===== src/rtl/pipeline_ctrl_pkg.sv =====
// Shared definitions for the MiniMIPS32 pipeline control block:
// stall bus width, stop/go levels, stage indices, FSM state encoding and
// the prefix-encoding helper used to build the stall bus.
package pipeline_ctrl_pkg;

    localparam int STALL_BUS = 5;

    localparam logic STOP   = 1'b1;
    localparam logic NOSTOP = 1'b0;

    localparam int STAGE_PC  = 0;
    localparam int STAGE_IF  = 1;
    localparam int STAGE_ID  = 2;
    localparam int STAGE_EXE = 3;
    localparam int STAGE_MEM = 4;

    typedef enum logic [1:0] {
        ST_RUN   = 2'b00,
        ST_DRAIN = 2'b01,
        ST_FLUSH = 2'b10
    } ctrl_state_e;

    // A stall raised by stage k freezes that stage and everything upstream of it.
    function automatic logic [STALL_BUS-1:0] stall_prefix(input int stage);
        logic [STALL_BUS-1:0] v;
        v = {STALL_BUS{NOSTOP}};
        for (int i = 0; i < STALL_BUS; i++) begin
            if (i <= stage) begin
                v[i] = STOP;
            end else begin
                v[i] = NOSTOP;
            end
        end
        return v;
    endfunction

endpackage


===== src/rtl/pipeline_ctrl_watchdog.sv =====
// Stall watchdog: counts consecutive cycles with the PC frozen and raises a
// sticky timeout flag once the count reaches WDOG_MAX. Only reset clears it.
module stall_watchdog #(
    parameter int WDOG_MAX = 1024,
    parameter int WDOG_W   = 11
) (
    input  logic cpu_clk_50M,
    input  logic cpu_rst,
    input  logic stall_pc,
    output logic stall_timeout
);

    localparam logic [WDOG_W-1:0] CNT_MAX  = WDOG_W'(WDOG_MAX);
    localparam logic [WDOG_W-1:0] CNT_ONE  = WDOG_W'(1);
    localparam logic [WDOG_W-1:0] CNT_ZERO = WDOG_W'(0);

    logic [WDOG_W-1:0] cnt_r;
    logic              timeout_r;

    // Consecutive-stall counter, saturating at WDOG_MAX, cleared when the PC moves.
    always_ff @(posedge cpu_clk_50M or posedge cpu_rst) begin
        if (cpu_rst) begin
            cnt_r <= CNT_ZERO;
        end else if (!stall_pc) begin
            cnt_r <= CNT_ZERO;
        end else if (cnt_r < CNT_MAX) begin
            cnt_r <= cnt_r + CNT_ONE;
        end else begin
            cnt_r <= cnt_r;
        end
    end

    // Sticky flag: set on the edge where the counter reaches WDOG_MAX.
    always_ff @(posedge cpu_clk_50M or posedge cpu_rst) begin
        if (cpu_rst) begin
            timeout_r <= 1'b0;
        end else if (stall_pc && (cnt_r >= (CNT_MAX - CNT_ONE))) begin
            timeout_r <= 1'b1;
        end else begin
            timeout_r <= timeout_r;
        end
    end

    assign stall_timeout = timeout_r;

endmodule


===== src/rtl/pipeline_ctrl.sv =====
// Central stall/flush scheduler for the 5-stage MiniMIPS32 pipeline.
// Merges stage stall requests into the prefix-encoded stall bus, waits for
// outstanding AXI transactions before flushing on an exception, and issues
// a single flush pulse together with the PC redirect.
module pipeline_ctrl
    import pipeline_ctrl_pkg::*;
#(
    parameter int WDOG_MAX = 1024,
    parameter int WDOG_W   = 11
) (
    input  logic                 cpu_clk_50M,
    input  logic                 cpu_rst,
    input  logic                 stallreq_if,
    input  logic                 stallreq_id,
    input  logic                 stallreq_exe,
    input  logic                 stallreq_mem,
    input  logic                 exc_req,
    input  logic [31:0]          exc_target,
    input  logic                 axi_inst_busy,
    input  logic                 axi_data_busy,
    output logic [STALL_BUS-1:0] stall,
    output logic                 flush,
    output logic                 redirect_en,
    output logic [31:0]          redirect_pc,
    output logic                 stall_timeout
);

    ctrl_state_e          state_r;
    ctrl_state_e          next_state_s;
    logic [STALL_BUS-1:0] stall_s;
    logic                 axi_busy_s;
    logic [31:0]          target_r;
    logic [31:0]          flush_pc_s;
    logic                 flush_r;
    logic                 redirect_en_r;
    logic [31:0]          redirect_pc_r;

    assign axi_busy_s = axi_inst_busy | axi_data_busy;

    // Next-state and stall-bus decode; the stall bus has no register stage.
    always_comb begin
        stall_s      = {STALL_BUS{NOSTOP}};
        next_state_s = state_r;
        flush_pc_s   = target_r;
        case (state_r)
            ST_RUN: begin
                if (stallreq_mem) begin
                    stall_s = stall_prefix(STAGE_MEM);
                end else if (stallreq_exe) begin
                    stall_s = stall_prefix(STAGE_EXE);
                end else if (stallreq_id) begin
                    stall_s = stall_prefix(STAGE_ID);
                end else if (stallreq_if) begin
                    stall_s = stall_prefix(STAGE_IF);
                end else begin
                    stall_s = {STALL_BUS{NOSTOP}};
                end
                // A direct RUN->FLUSH jump has not latched the target yet.
                flush_pc_s = exc_target;
                if (exc_req) begin
                    if (axi_busy_s) begin
                        next_state_s = ST_DRAIN;
                    end else begin
                        next_state_s = ST_FLUSH;
                    end
                end else begin
                    next_state_s = ST_RUN;
                end
            end
            ST_DRAIN: begin
                stall_s = {STALL_BUS{STOP}};
                if (!axi_busy_s) begin
                    next_state_s = ST_FLUSH;
                end else begin
                    next_state_s = ST_DRAIN;
                end
            end
            ST_FLUSH: begin
                stall_s      = {STALL_BUS{NOSTOP}};
                next_state_s = ST_RUN;
            end
            default: begin
                stall_s      = {STALL_BUS{NOSTOP}};
                next_state_s = ST_RUN;
            end
        endcase
    end

    // State register.
    always_ff @(posedge cpu_clk_50M or posedge cpu_rst) begin
        if (cpu_rst) begin
            state_r <= ST_RUN;
        end else begin
            state_r <= next_state_s;
        end
    end

    // Capture the handler address when an exception is accepted in RUN;
    // later requests while draining must not overwrite it.
    always_ff @(posedge cpu_clk_50M or posedge cpu_rst) begin
        if (cpu_rst) begin
            target_r <= 32'h0000_0000;
        end else if ((state_r == ST_RUN) && exc_req) begin
            target_r <= exc_target;
        end else begin
            target_r <= target_r;
        end
    end

    // Registered flush pulse and redirect, asserted for the single FLUSH cycle.
    always_ff @(posedge cpu_clk_50M or posedge cpu_rst) begin
        if (cpu_rst) begin
            flush_r       <= 1'b0;
            redirect_en_r <= 1'b0;
            redirect_pc_r <= 32'h0000_0000;
        end else if (next_state_s == ST_FLUSH) begin
            flush_r       <= 1'b1;
            redirect_en_r <= 1'b1;
            redirect_pc_r <= flush_pc_s;
        end else begin
            flush_r       <= 1'b0;
            redirect_en_r <= 1'b0;
            redirect_pc_r <= redirect_pc_r;
        end
    end

    stall_watchdog #(
        .WDOG_MAX (WDOG_MAX),
        .WDOG_W   (WDOG_W)
    ) u_stall_watchdog (
        .cpu_clk_50M   (cpu_clk_50M),
        .cpu_rst       (cpu_rst),
        .stall_pc      (stall_s[STAGE_PC]),
        .stall_timeout (stall_timeout)
    );

    assign stall       = stall_s;
    assign flush       = flush_r;
    assign redirect_en = redirect_en_r;
    assign redirect_pc = redirect_pc_r;

endmodule


===== config.mk =====
export PLATFORM = asap7
export DESIGN_NAME = pipeline_ctrl
export DESIGN_NICKNAME = d
export VERILOG_FILES = /design/src/rtl/pipeline_ctrl_pkg.sv /design/src/rtl/pipeline_ctrl_watchdog.sv /design/src/rtl/pipeline_ctrl.sv
export SDC_FILE = /design/constraint.sdc
export NUM_CORES = 1
export LEC_CHECK = 0
export ABC_AREA = 1
export BUFFER_PORTS_ARGS = -buffer_cell BUFx2_ASAP7_75t_R
export CORE_MARGIN = 1.5
export CORE_UTILIZATION = 61
export CORNER = BC
export CTS_CLUSTER_DIAMETER = 40
export DETAILED_ROUTE_END_ITERATION = 6
export PLACE_DENSITY = 0.86
export SYNTH_ARGS = -nofsm -noshare
export SYNTH_HDL_FRONTEND = slang
export SYNTH_SLANG_ARGS = --single-unit

===== constraint.sdc =====
# times in ps, capacitances in fF
create_clock -name cpu_clk_50M -period 260 [get_ports cpu_clk_50M]
set_input_delay 13 -clock cpu_clk_50M [delete_from_list [all_inputs] [get_ports cpu_clk_50M]]
set_output_delay 13 -clock cpu_clk_50M [all_outputs]
set_load 5 [all_outputs]

; ---- Yosys cells after proc, flatten, opt, wreduce, memory -nomap -nowiden
; Cells that the tools add are included.
[totals]
regBits = 79
inputBits = 41
out_inout_bits = 40
wordCells = 28
[op_classes]
reduce_logical = 3
muxes = 12
addsub = 1
n_bitwise = 1
eq_ne = 3
magnitude_cmp = 2
[op_table]
columns = op, count
row1 = 32-bit 2-to-1 mux, 1
row2 = 11-bit 2-to-1 mux, 2
row3 = 11-bit by 1-bit adder with 11-bit output (second input constant), 1
row4 = 11-bit by 10-bit >= comparator with 1-bit output (second input constant), 1
row5 = 11-bit less-than comparator (second input constant), 1
row6 = 5-bit one-hot mux with 2 select lines, 1
row7 = 2-bit 2-to-1 mux, 3
row8 = 5-bit 2-to-1 mux, 1
row9 = 4-bit 2-to-1 mux, 1
row10 = 2-bit one-hot mux with 2 select lines, 1
row11 = 3-bit 2-to-1 mux, 1
row12 = 2-bit by 1-bit equality test with 1-bit output (second input constant), 1
row13 = 2-bit equality test (second input constant), 1
row14 = 1-bit logical AND, 2
row15 = 2-bit logical NOT, 1
row16 = 2-bit by 1-bit != test with 1-bit output (second input constant), 1
row17 = 1-bit 2-to-1 mux, 1
row18 = 1-bit bitwise OR, 1

; ---- Depth between registers and ports, before layout
; Gate-level depths: netlist of run 1.
[depth]
word_depth = 6
mapped_depth = 8
ltp_nobuf = 7

; ---- By module
; A second synthesis of run 1 with hierarchy kept.
[hier_totals]
hier_cells = 450
area_unflattened_um2 = 66.456
[by_module_without_submodules]
columns = module, cells_each, seq_area_each_um2, n_inst, area_each_um2
row1 = pipeline_ctrl, 381, 25.019, 1, 55.929
row2 = stall_watchdog, 69, 4.549, 1, 10.527

; ---- Worst setup path after synthesis of run 1
; Ideal clock, no wire load.
[synth_timing]
path_type = register -> register
start = register redirect_en (netlist name)
end = register redirect_pc_r[18] (netlist: redirect_pc[18])
arrival_ps = 152.6
required_ps = 244.8
stages_incl_launch_ff = 8
path_buffers = 3
setup_slack_ps = 92.2
setup_time_ps = 15.2
synth_period_minus_slack_ps = 167.8
cell_sequence = DFFASRHQNx1 > BUFx6f > INVx4 > AO21x2 > OR2x6 > BUFx12f > BUFx4f > OAI21x1
[synth_lines]
columns = item, line
row1 = to (signal assigned), pipeline_ctrl.sv:119  ; redirect_pc_r <= flush_pc_s;
row2 = to (signal assigned), pipeline_ctrl.sv:123  ; redirect_pc_r <= redirect_pc_r;
row3 = to (decl), pipeline_ctrl.sv:36  ; logic [31:0] redirect_pc_r;

==> results.cfg, run 1 <==
[min_path]
hold_end = redirect_pc[4]
whs_path_depth = 5
min_from = exc_target[4]
hold_path_class = in2reg

[floorplanning]
fp.coreArea_um2 = 95.5
floorplan.initialDensity_pct = 62.1
die_area_um2 = 166
die_h_um = 12.9
die_x_um = 12.9
top_level_ports = 81
fp-row-count = 36

[detailed_routing]
wirelength_um = 1120
drc = 0
drt_iter0_markers = 75
wl_per_cell_um = 1.56
dr.pass1.iters = 3
viasPerCell = 5.87
drt.antenna.violating_nets = 0
vias = 4224

[setup_path]
cp.required_ps = 300
r2r_cells = 5
crit_fanout = 65
crit_arrival_ps = 291
worst-r2r-setup-slack_ps = 9
end_kind = flop
reg2reg_from = redirect_en
r2r_end = redirect_pc[2]
startpoint = redirect_en
worstSetupStartpointType = flop
crit_type = reg2reg

[cts]
cts_buffer_depth = 2
cts_resized = 0
clock_sinks = 78
cts_tree = built
cts_made_buffers = 9
clock_tree.root_cell = BUFx2
h-tree-depth = 3
clk_pin_slew_ps = 29
clkLatencyLatePin_ps = 47

[outcome]
status = finished, final reports clean

[timing]
slew_viol_final = 0
skew_ps = 4.40
setup_viol = 0
slew_headroom_pct = 32.7
worstMarginPinSlew_ps = 215
hold_viol_final = 0
fin_tns_setup_ps = 0
period_minus_slack_ps = 251
timing.fmax_mhz = 3980
rsz0062_at_grt = false
hold_slack_ps = 1.64
timing.final.crit_share_pct = 96.5

[synth]
yosysWarnings = 1
synth_area_per_cell_um2 = 0.145
synth_seq_cells = 78
ys_seq_area_share_pct = 49.8
synth_cell_type_count = 24
netlist_instances = 409
syn_area_um2 = 59.4

[placed_design]
numPortBuffers = 80
gp_congestion = 0.542
dp_hpwl_um = 734
placed_cells = 619
placed_area_um2 = 68.6

[final_layout]
final_cell_mix = BUFx2 (174), NAND2x1 (79), DFFASRHQNx1 (78), TIEHIx1 (78), NOR2x1 (51)
finalInstanceArea_um2 = 76.2
antenna-diode-count = 0
synthToLayoutAreaGrowth_pct = 28.3
drive_gt1_share_pct = 36.6
post_layout_nonfiller_instances = 719
final_nets = 683
final_common_cell = BUFx2

[global_route]
grt_pass1_vias = 4059
grt_pass1_wl_um = 1810
grt_max_degree = 66
grt_use_total_pct = 8.19
grt_overflow = 0

[power_and_ir_drop]
leakagePower_nw = 35.3
design_power_total_w = 0.00150
irDropWorstVdd_mv = 6.69
power_density_nw_per_um2 = 19700

[job]
maxCapViolCount = 0
## sequential cells by signal (all words and copies together), names as in the netlist
register and cells:
redirect_pc 32, state_r 1, target_r 32, u_stall_watchdog.cnt_r 11, u_stall_watchdog.stall_timeout 1, redirect_en 1
## cell families (layout without fill, tap and decap cells)
kind of cell | Yosys count | count (layout) | synth area share [%]
other cells | 1 | 78 | 0.0737
flops | 78 | 78 | 49.8
xor+xnor | 6 | 6 | 1.62
simple gates | 143 | 143 | 21.7
compound gates | 105 | 105 | 18.2
buf+inv | 76 | 237 | 8.60
## where the power goes
part,internal (W),total (W),switching [W]
Combinational,0.000269,0.000627,0.000358
Sequential,0.000545,0.000609,0.0000641
Clock,0.000105,0.000268,0.000163
Total,0.000920,0.00150,0.000584
## per-layer routing
metal	wire, µm	vias to the layer above	GRT usage [%]
M3	609	242	18.0
M7	0	-	0
M5	41	2	2.47
M4	95	61	2.67
M6	0	0	0
M2	375	2270	16.7
M1	-	1649	-
## synth_stat cells
library cell	n	area share (%)
NOR2x1	51	7.5
INVx2	2	0.20
NAND3x1	2	0.54
AOI21x1	5	0.98
AND3x1	1	0.15
OA21x2	32	5.5
DFFASRHQNx1	78	50
NAND2x2	2	0.49
AND2x2	7	1.0
OR2x6	1	0.29
NAND2x1	79	12
BUFx3	1	0.15
BUFx12f	3	1.3
XOR2x2	5	1.4
BUFx4f	2	0.39
XNOR2x2	1	0.27
INVx4	1	0.15
AO21x2	1	0.17
BUFx2	12	1.5
INVx1	50	3.7
TIEHIx1	1	0.074
AO21x1	32	4.7
BUFx6f	5	1.2
OAI21x1	35	6.9
## final cells by class
type | instances | area, µm²
flip-flops and latches | 78 | 29.6
multi-input cells | 254 | 24.7
fillers | 437 | 19.4
repair buffers | 168 | 12.5
tie cells | 78 | 3.41
inverters | 53 | 2.41
well taps | 72 | 2.10
clock buffers | 12 | 1.14
clock inverters | 4 | 0.350
## timing repair
item,CTS,global route
setup buffers,0,0
setup endpoints to repair,0,0
hold buffers,69,15
endpoints found under the hold margin,99,20
## critical path, stage by stage (launching register included)
cell and delay (ps):
DFFASRHQNx1 68, INVx4 8, AO21x2 22, OR2x6 33, NAND2x1 36, OAI21x1 12
## how the worst max path moves through the flow
stage / slack (ps) / endpoint / depth (start not counted)
after floorplan: 92 / redirect_pc[18] / 7
after global placement: 62 / redirect_pc[24] / 6
after detailed placement: 57 / redirect_pc[10] / 6
after CTS: 36 / stall[0] / 3
after global routing: 25 / redirect_pc[2] / 5
final: 9 / redirect_pc[2] / 5
## through the flow
step | util [%] | worst slack, ps
2_1_floorplan | - | 92.2
3_3_place_gp | 71.8 | 61.6
3_5_place_dp | 71.8 | 57.1
4_1_cts | 78.6 | 36.5
5_1_grt | 79.7 | 25.0
6_report | 79.7 | 9.01
No activity file was read; power rests on OpenSTA's default activity.
==> run 2, diff against run 1 <==
--- a/config.mk
+++ b/config.mk
@@ -5,7 +5,6 @@
 export SDC_FILE = /design/constraint.sdc
 export NUM_CORES = 1
 export LEC_CHECK = 0
-export ABC_AREA = 1
 export BUFFER_PORTS_ARGS = -buffer_cell BUFx2_ASAP7_75t_R
 export CORE_MARGIN = 1.5
 export CORE_UTILIZATION = 61
@@ -13,6 +12,7 @@
 export CTS_CLUSTER_DIAMETER = 40
 export DETAILED_ROUTE_END_ITERATION = 6
 export PLACE_DENSITY = 0.86
+export SETUP_SLACK_MARGIN = 30.0
 export SYNTH_ARGS = -nofsm -noshare
 export SYNTH_HDL_FRONTEND = slang
 export SYNTH_SLANG_ARGS = --single-unit
==> run 2 against run 1 <==
Effect of this change:
- combinational power fell by 16%
- hold slack improved by 0.69 ps
- maximum frequency rose by 9.7%
- critical path depth did not move
==> results.cfg, run 2 <==
[setup_path]
worstSetupStartpointType = flop
cp.required_ps = 297
crit_arrival_ps = 266
path_cells = NAND2x2 > BUFx6f > NOR2x1 > AOI211x1 > AO21x1
cp_slowest_stage_delay_ps = 56
crit_type = reg2reg
worst-r2r-setup-slack_ps = 31
crit_fanout = 64
end_kind = flop
critPathSlowestCell = DFFASRHQNx1

[cts]
cts_resized = 0
clock_tree.root_cell = BUFx2
h-tree-depth = 3
cts_tree = built
cts_buffer_depth = 2
clk_pin_slew_ps = 33
cts_made_buffers = 9
clock_sinks = 78
clkLatencyLatePin_ps = 49

[floorplanning]
top_level_ports = 81
fp-row-count = 34
die_x_um = 12.5
die_area_um2 = 157
floorplan.initialDensity_pct = 63.5
die_h_um = 12.5
fp.coreArea_um2 = 87.2

[timing]
slew_headroom_pct = 32.4
hold_viol_final = 0
fin_tns_setup_ps = 0
setup_viol = 0
timing.fmax_mhz = 4370
skew_ps = 4.94
rsz0062_at_grt = false
worstMarginPinSlew_ps = 216
timing.final.crit_share_pct = 88.0
slew_viol_final = 0
period_minus_slack_ps = 229

[final_layout]
final_common_cell = BUFx2
drive_gt1_share_pct = 43.4
final_cell_mix = BUFx2 (188), DFFASRHQNx1 (78), TIEHIx1 (78)
final_nets = 638
post_layout_nonfiller_instances = 670
fin_util_pct = 84.9
synthToLayoutAreaGrowth_pct = 33.7
antenna-diode-count = 0

[global_route]
grt_pass1_vias = 3949
grt_overflow = 0
grt_pass1_wl_um = 1870
grt_max_degree = 65
grt_use_total_pct = 9.31

[detailed_routing]
wl_m3_um = 608
routedLengthm2_um = 385
wl_per_cell_um = 1.76
vias = 4210
drt_iter0_markers = 140
routed.top_layer = M5
drc = 0
dr.pass1.iters = 4
wirelength_um = 1180
wl_m4_um = 125
viasPerCell = 6.28
drt.antenna.violating_nets = 0

[power_and_ir_drop]
p_switching_w = 0.000538
power_frac_comb_pct = 38.4
leakagePower_nw = 31.9
switching_share_pct = 39.0
intPower_w = 0.000840
power_frac_seq_pct = 43.8
power_density_nw_per_um2 = 18600
irDropWorstVdd_mv = 5.69
clockPowerShare_pct = 17.8

[placed_design]
placed_cells = 554
dp_hpwl_um = 749
gp_congestion = 0.553
numPortBuffers = 80

[synth]
syn_area_um2 = 55.4
async_flop_share_pct = 100
ys_seq_area_share_pct = 53.4
synth_cell_type_count = 27
yosys-top-cells-area = DFFASRHQNx1 (53%), AOI211x1 (10%), OA21x2 (6.4%)
yosysWarnings = 1
synth_top_area_share_pct = 53.4
synth_area_per_cell_um2 = 0.160
netlist_instances = 346
synth_seq_cells = 78
synth.largest_area_cell = DFFASRHQNx1
synth.most_common_cell = DFFASRHQNx1
synth_common_cells = DFFASRHQNx1 (78), INVx1 (37), NAND2x1 (35), OA21x2 (35), AO21x1 (33)
synth_flop_cell = DFFASRHQNx1

[min_path]
hold_path_class = in2reg

[job]
maxCapViolCount = 0

[outcome]
status = finished, final reports clean
run 2: cell types whose count changed after synthesis, moves of 5 or more:
cell,previous run,this run
AOI211x1,0,32
AOI21x1,5,0
BUFx3,1,11
INVx1,50,37
NAND2x1,79,35
NOR2x1,51,32
OAI21x1,35,5
run 2: worst paths after layout:
path | end | cells after the start | start
setup / recovery | redirect_pc[28] | 5 | redirect_en
hold / removal | redirect_pc[28] | 5 | exc_target[28]
setup reg to reg | redirect_pc[28] | 5 | redirect_en
hold reg to reg | u_stall_watchdog.stall_timeout | 2 | u_stall_watchdog.stall_timeout
max in group asynchronous | redirect_pc[20] | 5 | cpu_rst
min in group asynchronous | redirect_pc[6] | 4 | cpu_rst
run 2: metal layers:
| metal | up-vias | GRT usage (%) |
|---|---|---|
| M3 | 326 | 18.8 |
| M2 | 2258 | 20.5 |
| M7 | - | 0 |
| M4 | 61 | 2.98 |
| M6 | 0 | 0 |
| M1 | 1565 | - |
| M5 | 0 | 3.47 |
run 2: critical path, delay by kind of cell, from the launching register on:
family / cells / cell delay (ps)
AOI/OAI and AO/OA: 2 / 32
and+or+nand+nor: 2 / 42
DFF: 1 / 56
buffers and inverters: 1 / 21
run 2: repair_timing:
action / CTS / global route
endpoints found under the setup margin: 0 / 14
hold buffers: 84 / 14
endpoints found under the hold margin: 100 / 19
setup buffers: 0 / 2
run 2: logic make-up after synthesis:
| group | Yosys count | share of synthesized area (%) |
|---|---|---|
| compound gates | 108 | 23.7 |
| simple gates | 91 | 14.7 |
| flops | 78 | 53.4 |
| buf+inv | 64 | 7.05 |
| xor+xnor | 4 | 1.16 |
| other cells | 1 | 0.0789 |
run 2: power by group through the flow:
stage | logic [W] | clock network (W) | registers (W)
after detailed placement | 0.000475 | 0 | 0.000614
after floorplan | 0.000376 | 0 | 0.000607
after global placement | 0.000469 | 0 | 0.000612
final | 0.000529 | 0.000246 | 0.000603
after global routing | 0.000549 | 0.000260 | 0.000609
after CTS | 0.000515 | 0.000244 | 0.000602
run 2: cell type report:
| cell class | instances | area [µm²] |
|---|---|---|
| timing repair buffer | 188 | 14.1 |
| fill | 349 | 13.2 |
| multi-input combinational | 203 | 22.0 |
| tap | 68 | 1.98 |
| tie | 78 | 3.41 |
| inverter | 39 | 1.75 |
| sequential | 78 | 29.6 |
| clock inverter | 6 | 0.554 |
| clock buffer | 10 | 0.729 |
run 2: per-stage QoR:
step	cell area [µm²]	worst slack (ps)	power, W	hold slack (ps)
after global placement	65.5	71.8	0.00108	31.1
after floorplan	58.8	81.4	0.000983	17.9
after detailed placement	65.5	66.5	0.00109	31.3
final	74.1	31.1	0.00138	2.33
after CTS	72.9	37.2	0.00136	0.111
after global routing	74.1	30.2	0.00142	0.0548
==> run 3, diff against run 2 <==
--- a/config.mk
+++ b/config.mk
@@ -10,6 +10,7 @@
 export CORE_UTILIZATION = 61
 export CORNER = BC
 export CTS_CLUSTER_DIAMETER = 40
+export CTS_CLUSTER_SIZE = 16
 export DETAILED_ROUTE_END_ITERATION = 6
 export PLACE_DENSITY = 0.86
 export SETUP_SLACK_MARGIN = 30.0
==> constraint.sdc (replaced) <==
# times in ps, capacitances in fF
create_clock -name cpu_clk_50M -period 290 [get_ports cpu_clk_50M]
set_input_delay 14.5 -clock cpu_clk_50M [delete_from_list [all_inputs] [get_ports cpu_clk_50M]]
set_output_delay 14.5 -clock cpu_clk_50M [all_outputs]
set_load 5 [all_outputs]
==> run 3 against run 2 <==
Effect of this change:
- clock power decreased by 17%
- design area down 3.7%
- via count fell by 3.0%
- first-iteration DRC count grew 9.3%
- hold slack lost 1.8 ps
- utilization is 3.2 points lower
- clock skew decreased by 0.41 ps
- global-route usage shrank 0.41 points
- sequential cell count unchanged
- sequential share of layout area grew 1.5 points
- routed wire length is 2.6% lower
==> results.cfg, run 3 (synthesis results as in run 2) <==
[power_and_ir_drop]
power_density_nw_per_um2 = 16700
irDropWorstVdd_mv = 5.69
leakagePower_nw = 29.8
design_power_total_w = 0.00119

[timing]
slew_viol_final = 0
timing.fmax_mhz = 4390
setup_viol = 0
worstMarginPinSlew_ps = 174
rsz0062_at_grt = false
slew_headroom_pct = 45.7
skew_ps = 4.53
fin_tns_setup_ps = 0
hold_slack_ps = 0.554
timing.final.crit_share_pct = 78.6
period_minus_slack_ps = 228
hold_viol_final = 0

[detailed_routing]
drt.antenna.violating_nets = 0
wl_m4_um = 111
wl_m3_um = 606
drc = 0
vias = 4083
dr.pass1.iters = 4
viasPerCell = 6.43
wl_per_cell_um = 1.81
wirelength_um = 1150
drt_iter0_markers = 153
routedLengthm2_um = 376

[cts]
cts_resized = 0
clkLatencyLatePin_ps = 48
clock_tree.root_cell = BUFx2
postCtsSetupBuffers = 0
cts_made_buffers = 9
cts_buffer_depth = 2
h-tree-depth = 3
cts_hold_repair.buffers = 67
clk_pin_slew_ps = 30
clock_sinks = 78
cts_tree = built

[final_layout]
synthToLayoutAreaGrowth_pct = 28.7
num-fill-cells = 369
fin_util_pct = 81.8
drive_gt1_share_pct = 39.9
final_common_cell = BUFx2
final_nets = 604
final_cell_mix = BUFx2 (158), DFFASRHQNx1 (78), TIEHIx1 (78)
antenna-diode-count = 0
multi_input_area_um2 = 22.0
final-seq-area_um2 = 29.6
finalInstanceArea_um2 = 71.3

[placed_design]
gp_congestion = 0.553
placed_area_um2 = 65.2
numPortBuffers = 80
dp_hpwl_um = 733

[floorplanning]
floorplan.initialDensity_pct = 63.5
fp-row-count = 34
die_x_um = 12.5
fp.coreArea_um2 = 87.2
die_h_um = 12.5
die_area_um2 = 157
top_level_ports = 81

[setup_path]
path_cells = INVx2 > AO211x2 > BUFx6f > AOI211x1 > AO21x1
crit_arrival_ps = 262
crit_fanout = 65
reg2reg_from = redirect_en
crit_type = reg2reg
cp_slowest_stage_delay_ps = 65
worstSetupStartpointType = flop
startpoint = redirect_en
critPathSlowestCell = DFFASRHQNx1
cp.required_ps = 325
end_kind = flop

[job]
maxCapViolCount = 0

[global_route]
grt_use_total_pct = 8.90
grt_max_degree = 66
grt_pass1_vias = 3778
grt_pass1_wl_um = 1790
grt_overflow = 0

[outcome]
status = finished, final reports clean

[min_path]
hold_path_class = in2async
run 3: cell count changes in the layout (fill, tap and decap cells not counted):
cell	previous run	this run
INVx5	4	1
BUFx6f	5	4
INVx3	2	5
BUFx2	188	158
BUFx3	5	1
run 3: area by class of cell:
type / instances / area share [%]
well taps: 68 / 2.78
flip-flops and latches: 78 / 41.5
clock inverters: 6 / 0.654
repair buffers: 154 / 16.2
inverters: 39 / 2.45
tie cells: 78 / 4.78
clock buffers: 9 / 0.920
multi-input cells: 203 / 30.8
run 3: stage by stage:
stage | worst slack, ps | cells
final | 62.2 | 635
after global routing | 63.4 | 635
after CTS | 72.2 | 633
after detailed placement | 91.1 | 551
after global placement | 93.2 | 551
after floorplan | 111 | 423
run 3: per-layer routing:
layer,up-vias,part of all wire [%],track usage (%)
M5,0,4.9,3.09
M3,279,53,18.7
M7,-,0,0
M4,63,9.7,2.67
M1,1496,-,-
M6,0,0,0
M2,2245,33,19.0
run 3: power breakdown:
part           leakage [nW]  switching [W]  internal, W
Sequential             9.13      0.0000628     0.000478
Clock                 0.718       0.000148    0.0000543
Combinational          19.9       0.000254     0.000195
run 3: critical path: cells and delay by family (launching register included):
| kind | cells | cell delay, ps |
|---|---|---|
| AO/OA/AOI/OAI | 3 | 68 |
| buffers and inverters | 2 | 32 |
| flip-flops | 1 | 65 |
run 3: worst paths after layout:
check                                            endpoint  slack, ps  depth (start not counted)
min in group cpu_clk_50M                  redirect_pc[29]          2                          5
setup / recovery                          redirect_pc[13]         62                          5
max in group asynchronous                     target_r[8]        210                          4
setup reg to reg                          redirect_pc[13]         62                          5
hold / removal                                target_r[1]        0.6                          3
hold reg to reg            u_stall_watchdog.stall_timeout         48                          2
